--- config.mk ---
export PLATFORM = ihp-sg13g2
export DESIGN_NAME = miriscv_fetch
export DESIGN_NICKNAME = d
export VERILOG_FILES = /design/src/rtl/miriscv_fetch.sv
export SDC_FILE = /design/constraint.sdc
export NUM_CORES = 1
export LEC_CHECK = 0
export BUFFER_PORTS_ARGS = -buffer_cell sg13g2_buf_1
export CORE_ASPECT_RATIO = 2
export CORE_MARGIN = 20
export CORE_UTILIZATION = 25
export DETAILED_ROUTE_END_ITERATION = 8
export PLACE_DENSITY = 0.41
export SETUP_SLACK_MARGIN = 0.2
export SLEW_MARGIN = 10
export SYNTH_ARGS = -nofsm -noshare
export SYNTH_HDL_FRONTEND = slang
export SYNTH_SLANG_ARGS = --single-unit
export TNS_END_PERCENT = 20
--- constraint.sdc ---
create_clock -name clk_i -period 2.94 [get_ports clk_i]
set_input_delay 0.294 -clock clk_i [delete_from_list [all_inputs] [get_ports clk_i]]
set_output_delay 0.294 -clock clk_i [all_outputs]
set_load 0.05 [all_outputs]
--- src/rtl/miriscv_fetch.sv ---
// Instruction fetch: one outstanding memory request, output register plus one-entry skid buffer.
// A response lands in the output one edge after it arrives; a stall with the output full parks it in the buffer and stops requesting.
module miriscv_fetch #(
  parameter logic [31:0] RESET_PC = 32'h0000_0000
) (
  input  logic        clk_i,
  input  logic        arstn_i,
  output logic        instr_req_o,
  output logic [31:0] instr_addr_o,
  input  logic        instr_rvalid_i,
  input  logic [31:0] instr_rdata_i,
  output logic        fetched_valid_o,
  output logic [31:0] fetched_instr_o,
  output logic [31:0] fetched_pc_o,
  input  logic        stall_i,
  input  logic        redirect_i,
  input  logic [31:0] redirect_pc_i
);

  localparam logic [31:0] NOP = 32'h0000_0013;

  typedef enum logic [1:0] {
    IDLE  = 2'd0,
    REQ   = 2'd1,
    VALID = 2'd2,
    FULL  = 2'd3
  } state_t;

  state_t      state;
  state_t      state_nxt;

  logic [31:0] pc;
  logic [31:0] out_instr;
  logic [31:0] out_pc;
  logic [31:0] buf_instr;
  logic [31:0] buf_pc;
  logic [31:0] redirect_target;

  logic        resp;
  logic        consumed;
  logic        load_out_mem;
  logic        load_out_buf;
  logic        load_buf;

  assign redirect_target = redirect_pc_i & 32'hFFFF_FFFC;

  always_ff @(posedge clk_i) begin
    if (!arstn_i) begin
      state <= IDLE;
    end else begin
      state <= state_nxt;
    end
  end

  always_comb begin
    state_nxt = state;
    case (state)
      IDLE:  state_nxt = REQ;
      REQ:   if (resp) state_nxt = VALID;
      VALID: begin
        if (resp && !consumed) begin
          state_nxt = FULL;
        end else if (!resp && consumed) begin
          state_nxt = REQ;
        end
      end
      FULL:  if (consumed) state_nxt = VALID;
      default: state_nxt = IDLE;
    endcase
    // Redirect restarts fetching from any state, IDLE included.
    if (redirect_i) begin
      state_nxt = REQ;
    end
  end

  always_comb begin
    instr_req_o     = ((state == REQ) || (state == VALID)) && !redirect_i;
    fetched_valid_o = (state == VALID) || (state == FULL);
    resp            = instr_req_o && instr_rvalid_i;
    consumed        = fetched_valid_o && !stall_i;
    load_out_mem    = resp && ((state == REQ) || consumed);
    load_buf        = resp && (state == VALID) && !consumed;
    load_out_buf    = (state == FULL) && consumed && !redirect_i;
  end

  always_ff @(posedge clk_i) begin
    if (!arstn_i) begin
      pc        <= RESET_PC;
      out_instr <= NOP;
      out_pc    <= RESET_PC;
      buf_instr <= NOP;
      buf_pc    <= RESET_PC;
    end else if (redirect_i) begin
      pc        <= redirect_target;
      out_instr <= NOP;
    end else begin
      if (resp) begin
        pc <= pc + 32'd4;
      end
      if (load_out_mem) begin
        out_instr <= instr_rdata_i;
        out_pc    <= pc;
      end else if (load_out_buf) begin
        out_instr <= buf_instr;
        out_pc    <= buf_pc;
      end
      if (load_buf) begin
        buf_instr <= instr_rdata_i;
        buf_pc    <= pc;
      end
    end
  end

  assign instr_addr_o    = pc;
  assign fetched_instr_o = out_instr;
  assign fetched_pc_o    = out_pc;

endmodule

Word-level counts from Yosys, hierarchy flattened
Cells that the tools add are included.
{"block": "word_totals", "regBits": 162, "latchBits": 0, "ram_bits": 0, "rom_bits": 0, "in_bits": 69, "n_memories": 0}
{"block": "op_classes", "addsub": 1, "mul": 0, "n_div": 0, "magnitude_cmp": 0, "n_eq_ne": 9, "shift": 0, "n_mux": 12, "bitwise_logic": 2, "reduce_logical": 25}
{"op": "32-bit two-way mux", "n": 6}
{"op": "32-bit by 3-bit adder with 32-bit output, second input constant", "n": 1}
{"op": "1-bit logical AND", "n": 10}
{"op": "3-bit != test, second input constant", "n": 3}
{"op": "2-bit two-way mux", "n": 4}
{"op": "2-bit case mux with 4 select lines", "n": 1}
{"op": "3-bit AND reduction", "n": 2}
{"op": "2-bit == test, second input constant", "n": 2}
{"op": "1-bit zero test", "n": 4}
{"op": "2-bit != test, second input constant", "n": 2}
{"op": "4-bit != test, second input constant", "n": 1}
{"op": "2-bit AND reduction", "n": 2}
{"op": "2-bit nonzero test", "n": 2}
{"op": "1-bit logical OR", "n": 3}
{"op": "2-bit by 1-bit == test with 1-bit output, second input constant", "n": 1}
{"op": "2-bit zero test", "n": 1}
{"op": "1-bit NOT", "n": 2}
{"op": "2-bit OR reduction", "n": 1}
{"op": "1-bit two-way mux", "n": 1}

Longest topological paths before layout
Gate-level depths: netlist of run 1.
{"block": "logic_depth", "word_depth": 10, "mapped_depth": 10, "mapped_depth_nobuf": 5}

Least setup slack after synthesis of run 1
OpenSTA, ideal clock, no wires.
{"block": "synth_path", "path_kind": "register -> register", "startpoint": "register pc[13] (netlist: instr_addr_o[13])", "endpoint": "register pc[30] (netlist: instr_addr_o[30])", "setup_ps": 121, "arrival_time_ps": 1348, "setup_slack_ps": 1471, "path_stages_with_launch": 8, "path_buffers": 2, "period_less_slack_ps": 1469, "path_cell_list": "dfrbpq_1 -> buf_8 -> nand3_1 -> or4_1 -> buf_4 -> nor4_1 -> mux2_1 -> nor2_1"}
{"block": "synth_via", "elab_chain_cells": 3}
{"element": "start: declaration", "line_no": "32", "rtl": "logic [31:0] pc;"}
{"element": "start signal: assignment", "line_no": "94", "rtl": "pc <= redirect_target;"}
{"element": "start signal: assignment", "line_no": "98", "rtl": "pc <= pc + 32'd4;"}
{"element": "32-bit by 3-bit adder with 32-bit output", "line_no": "98"}
{"element": "32-bit two-way mux", "line_no": "97", "rtl": "if (resp) begin"}
{"element": "32-bit two-way mux", "line_no": "93", "rtl": "end else if (redirect_i) begin"}
No other way between the ends. The select of a mux whose other input is x is not followed.
A chain may end at the register's enable or synchronous reset.

Worst setup path after layout of run 1
{"block": "layout_path", "startpoint": "register state[1]", "endpoint": "register out_instr[29] (netlist: fetched_instr_o[29])"}
{"block": "layout_via", "elab_chain_cells": 6}
{"element": "start: declaration", "line_no": "29", "rtl": "state_t state;"}
{"element": "start signal: assignment", "line_no": "51", "rtl": "state <= state_nxt;"}
{"element": "2-bit by 1-bit == test with 1-bit output (tied with other cells)", "line_no": "77, 81"}
{"element": "1-bit logical OR, on equally long branches", "line_no": "77, 78"}
{"element": "1-bit logical AND, on equally long branches", "line_no": "77, 80"}
{"element": "1-bit logical AND (tied with other cells)", "line_no": "79", "rtl": "resp = instr_req_o && instr_rvalid_i;"}
{"element": "1-bit logical AND, on equally long branches", "line_no": "81, 83"}
{"element": "32-bit two-way mux or 2-bit nonzero test (tied branches)"}
{"element": "end signal: assignment", "line_no": "101", "rtl": "out_instr <= instr_rdata_i;"}
{"element": "end signal: assignment", "line_no": "104", "rtl": "out_instr <= buf_instr;"}
{"element": "end: declaration", "line_no": "33", "rtl": "logic [31:0] out_instr;"}
Parallel ways exist; a longest one is shown, timed or not.

==> results of run 1 <==
## layout by cell type, fill, tap and decap left out, drive strengths merged, types with 17 or more instances in the layout
cell / count
xnor2: 17
inv: 20
nand2: 83
nor3: 69
tiehi: 156
a221oi: 63
buf: 323
nor2b: 66
o21ai: 30
nor2: 83
dfrbpq: 156
a21oi: 80
nand2b: 65
## power by group through the flow
stage / clock, W / sequential [W] / combinational, W
floorplan: 0 / 0.00308 / 0.000186
global placement: 0 / 0.00301 / 0.000387
detailed placement: 0 / 0.00301 / 0.000387
CTS: 0.00336 / 0.00299 / 0.000388
global route: 0.00347 / 0.00299 / 0.000427
finish: 0.00331 / 0.00299 / 0.000382
## layout make-up
class	instances	area share (%)
Multi-Input combinational cell	628	31.8
Timing Repair Buffer	274	10.4
Sequential cell	156	39.7
Inverter	16	0.452
Clock buffer	49	11.5
Tie cell	160	6.03
Clock inverter	4	0.113
## worst min-delay path by stage
stage / to / depth (start not counted)
after floorplan: buf_instr[31] / 2
after global placement: fetched_instr_o[4] / 2
after detailed placement: fetched_instr_o[4] / 2
after CTS: buf_instr[10] / 3
after global routing: buf_instr[2] / 3
final: buf_instr[8] / 3
## state kept, by name (all words and copies together), names as in the netlist
signal / flops
buf_instr: 32
buf_pc: 30
fetched_pc_o: 30
instr_addr_o: 30
fetched_instr_o: 32
state: 2
## worst max-delay path, stage by stage, from the launching register on
cell,delay [ns]
dfrbpq_1,0.21
nand2b_1,0.11
nor3_1,0.51
buf_1,0.28
buf_1,0.18
buf_1,0.19
a221oi_1,0.10
nor3_1,0.10
## metrics by stage
stage	cell area, sq um	util [%]	setup slack, ns
after floorplan	16000	-	1.47
after global placement	17000	29.1	0.824
after detailed placement	17000	29.1	0.801
after CTS	19200	32.9	0.987
after global routing	19200	32.9	0.822
final	19200	32.9	1.11
## logic make-up (layout without fill, tap and decap cells)
group                  after synthesis  after routing  synth area share, %
AO/OA/AOI/OAI                      175            175                 13.1
XOR/XNOR                            20             20                 1.96
buffers and inverters              113            343                 7.02
flip-flops                         156            156                 51.6
multiplexers                         8              8                0.980
other                                2            160               0.0980
AND/OR/NAND/NOR                    425            425                 25.3
## layer usage
metal / track usage, % / up-vias
Metal1: - / 3857
Metal2: 15.7 / 3198
Metal3: 9.95 / 49
Metal4: 0.0645 / 0
Metal5: 0 / -
==> impl_metrics.json, run 1 <==
{
  "reg2reg_depth": 7,
  "grt_max_degree": 17,
  "max_freq_mhz": 547,
  "cts.sinks": 156,
  "drt-vias-per-instance": 5.52,
  "maxCapViolations": 0,
  "p_leak_nw": 2530,
  "dp.cells": 1234,
  "reg2reg_slack_ns": 1.11,
  "rsz0062_at_grt": "no",
  "cts_root_buf": "buf_16",
  "routed-wl-metal4_um": 286,
  "hold_class": "in -> reg",
  "wl_metal3_um": 16700,
  "p_total_w": 0.00667,
  "cts_hold_buf": 0,
  "finalNonFillerCells": 1287,
  "antenna_left": 0,
  "synth_top_cell_area_share_pct": 51.6,
  "r2r-end": "fetched_instr_o[29]",
  "tapCellCount": 0,
  "die_h_um": 384,
  "worst_pin_slew_ns": 0.635,
  "worst_setup_path_start_kind": "flip-flop",
  "critical_path_class": "reg -> reg",
  "num_rows": 90,
  "seq_power_share_pct": 44.7,
  "crit_path_start": "state[1]",
  "num_vias": 7104,
  "synth_seq_cells": 156,
  "min-delay-start": "instr_rdata_i[8]",
  "die_w_um": 212,
  "diodes": 0,
  "crit_path_end": "fetched_instr_o[29]",
  "gr-total-overflow": 0,
  "firstDrtPassIters": 4,
  "die_area_sq_um": 81500,
  "nFillCells": 3912,
  "netSwitchingFraction_pct": 18.1,
  "area_delta_synth_final_pct": 29.9,
  "synthFlopType": "dfrbpq_1",
  "multiInputGateArea_sq_um": 6120,
  "tritoncts": "built",
  "grt_pass1_wl_um": 56500,
  "gp_congestion": 0.529,
  "clock_skew_ns": 0.0126,
  "path_clk_slew_ns": 0.02,
  "dp_hpwl_um": 29200,
  "power.density_nw_per_um2": 347,
  "syn_avg_cell_area_sq_um": 16.5,
  "cts_max_level": 5,
  "start_util_pct": 25.3,
  "clockPowerShare_pct": 49.6,
  "drt-total-wl_um": 37400,
  "post-route-min-period_ns": 1.83,
  "drt-metal2-wl_um": 20400,
  "p_sw_w": 0.00121,
  "grt_pass1_vias": 7537,
  "port_buffers": 160,
  "drc": 0,
  "cts_setup_buffers": 0,
  "top_layer": "Metal4",
  "numCtsBuffers": 49,
  "synth_area_leaders": "dfrbpq_1 (52%), a221oi_1 (6.2%), a21oi_1 (4.9%)",
  "grtUsageTotal_pct": 6.29,
  "setup_tns_ns": 0,
  "ys_warn_count": 1,
  "synth_common_cells": "dfrbpq_1 (156), nand2_1 (83), nor2_1 (82), a21oi_1 (80), nor3_1 (68)",
  "power_frac_comb_pct": 5.7,
  "holdWs_ns": 0.181,
  "synth_cell_types": 35,
  "ys_seq_area_share_pct": 51.6,
  "drive_gt1_share_pct": 4.66,
  "seqCellArea_sq_um": 7640,
  "fin_nets": 1354,
  "status": "finished, violations left",
  "core_area_sq_um": 58500,
  "wl_per_cell_um": 29.1,
  "cp.required_ns": 3.10,
  "relSlewSlack_pct": 74.7,
  "reg2reg_from": "state[1]",
  "slew_violations": 0,
  "setup_violations": 0,
  "critical_path.max_fanout": 8,
  "ios": 167,
  "ir_drop_mv": 6.68,
  "clock_path_buffers": 3,
  "synthesis.area_sq_um": 14800,
  "violations": "max-fanout violations",
  "synth_cells": 899,
  "critical_path.endpoint_type": "flip-flop",
  "initialDrtViolationCount": 277,
  "yosysMostFrequentCell": "dfrbpq_1",
  "internal-power_w": 0.00546,
  "arrival_ns": 1.99,
  "finalCritPeriodShare_pct": 62.2,
  "post_cts_resized": 0,
  "drv_fanout": 1,
  "synth_top_cell_by_area": "dfrbpq_1",
  "antenna_found_initial": 0,
  "hold_violations": 0,
  "clock_latency_ns": 0.30
}
Note: power is estimated with default switching activity, not from simulation.
==> run 2: changes to the inputs <==
--- a/config.mk
+++ b/config.mk
@@ -10,7 +10,7 @@
 export CORE_MARGIN = 20
 export CORE_UTILIZATION = 25
 export DETAILED_ROUTE_END_ITERATION = 8
-export PLACE_DENSITY = 0.41
+export PLACE_DENSITY = 0.43
 export SETUP_SLACK_MARGIN = 0.2
 export SLEW_MARGIN = 10
 export SYNTH_ARGS = -nofsm -noshare
==> constraint.sdc (replaced) <==
create_clock -name clk_i -period 1.67 [get_ports clk_i]
set_input_delay 0.167 -clock clk_i [delete_from_list [all_inputs] [get_ports clk_i]]
set_output_delay 0.167 -clock clk_i [all_outputs]
set_load 0.05 [all_outputs]
==> impl_metrics.json, run 2 (same netlist as run 1, synthesis figures left out) <==
{
  "crit_chain": "nand4_1, buf_4, or4_1, buf_2, nor4_2, mux2_1, nor2_1",
  "power.density_nw_per_um2": 590,
  "path_clk_slew_ns": 0.02,
  "hold_class": "in -> reg",
  "wl_per_cell_um": 28.1,
  "critical_path_class": "reg -> reg",
  "ios": 167,
  "slew_violations": 0,
  "num_rows": 90,
  "die_h_um": 384,
  "seqCellArea_sq_um": 7640,
  "drv_fanout": 1,
  "port_buffers": 160,
  "diodes": 0,
  "ir_drop_mv": 13.2,
  "antenna_left": 0,
  "cts.sinks": 156,
  "cts_root_buf": "buf_16",
  "status": "finished, violations left",
  "cp_num_buf_inv": 2,
  "tapCellCount": 0,
  "numCtsBuffers": 49,
  "min-delay-start": "instr_rdata_i[27]",
  "worst_pin_slew_ns": 0.288,
  "top_layer": "Metal4",
  "clock_skew_ns": 0.0103,
  "grt_pass1_wl_um": 55900,
  "clock_latency_ns": 0.30,
  "maxCapViolations": 0,
  "num_vias": 7191,
  "p_leak_nw": 2490,
  "drt-total-wl_um": 37600,
  "gr-total-overflow": 0,
  "setup_violations": 0,
  "start_util_pct": 25.3,
  "grtUsageTotal_pct": 6.26,
  "finalCritPeriodShare_pct": 84.1,
  "drt-metal2-wl_um": 20900,
  "drt-vias-per-instance": 5.37,
  "final_common_cell": "buf_1",
  "area_delta_synth_final_pct": 35.0,
  "drc": 0,
  "cp_top_family": "simple AND/OR/NAND/NOR gates",
  "grt_pass1_vias": 7546,
  "nFillCells": 3916,
  "crit_path_start": "instr_addr_o[11]",
  "clock_path_buffers": 3,
  "final_cell_mix": "buf_1 (273), tiehi (156), dfrbpq_1 (155)",
  "antenna_found_initial": 0,
  "firstDrtPassIters": 4,
  "post-route-min-period_ns": 1.40,
  "wl_metal3_um": 16200,
  "tritoncts": "built",
  "routed-wl-metal4_um": 433,
  "cpMaxStageDelayCell": "or4_1",
  "critical_path.max_fanout": 6,
  "cp.required_ns": 1.84,
  "die_w_um": 212,
  "hold_violations": 0,
  "reg2reg_from": "instr_addr_o[11]",
  "max_freq_mhz": 712,
  "worst_setup_path_start_kind": "flip-flop",
  "critical_path.endpoint_type": "flip-flop",
  "die_area_sq_um": 81500,
  "initialDrtViolationCount": 255,
  "gp_congestion": 0.535,
  "relSlewSlack_pct": 88.5,
  "core_area_sq_um": 58500,
  "critPathMaxStageDelay_ns": 0.26,
  "dp.cells": 1272,
  "finalNonFillerCells": 1338,
  "setup_tns_ns": 0,
  "drive_gt1_share_pct": 7.55,
  "rsz0062_at_grt": "yes",
  "grt_max_degree": 17,
  "cts_max_level": 5,
  "fin_nets": 1405,
  "arrival_ns": 1.57,
  "violations": "max-fanout violations",
  "multiInputGateArea_sq_um": 6120,
  "dp_hpwl_um": 29600
}
[run 2: area by class of cell]
| type | instances | area share [%] |
|---|---|---|
| Clock buffer | 49 | 11.1 |
| Clock inverter | 4 | 0.109 |
| Tie cell | 160 | 5.81 |
| Timing Repair Buffer | 325 | 13.7 |
| Inverter | 16 | 0.436 |
| Sequential cell | 156 | 38.2 |
| Multi-Input combinational cell | 628 | 30.6 |
[run 2: path summary, 6_finish.rpt]
check	end	slack [ns]	depth (start not counted)
setup / recovery	instr_addr_o[26]	0.27	7
hold / removal	buf_instr[27]	0.05	3
setup reg to reg	instr_addr_o[26]	0.27	7
hold reg to reg	fetched_instr_o[4]	0.29	2
[run 2: what timing repair did]
item                                    4_1_cts  5_1_grt
gates resized for setup                       0        4
endpoints found under the setup margin        2       29
setup buffers                                 1        0
pin swaps                                     1        0
hold buffers                                 12        0
hold endpoints to repair                     12        0
[run 2: report_power, final]
part / internal [W] / switching [W] / total [W]
combinational: 0.000229 / 0.000513 / 0.000742
clock: 0.00425 / 0.00156 / 0.00582
sequential: 0.00518 / 0.0000602 / 0.00524
[run 2: worst register-to-register path, stage by stage, from the launching register on]
cell      delay, ns
dfrbpq_1       0.23
nand4_1        0.14
buf_4          0.11
or4_1          0.26
buf_2          0.15
nor4_2         0.15
mux2_1         0.19
nor2_1         0.06
[run 2: metal layers]
layer | global-route usage (%) | vias up
Metal2 | 16.0 | 3182
Metal4 | 0 | 0
Metal3 | 9.67 | 49
Metal5 | 0 | -
Metal1 | - | 3960
[run 2: through the flow]
step	hold slack, ns	area (sq um)	total power, W	worst slack, ns	util (%)
finish	0.0523	20000	0.0118	0.266	34.2
global route	0.000265	20000	0.0122	0.168	34.2
CTS	0.0000525	20000	0.0119	0.212	34.2
detailed placement	0.291	17500	0.00601	0.185	30.0
global placement	0.287	17500	0.00601	0.190	30.0
floorplan	0.273	16000	0.00574	0.201	-
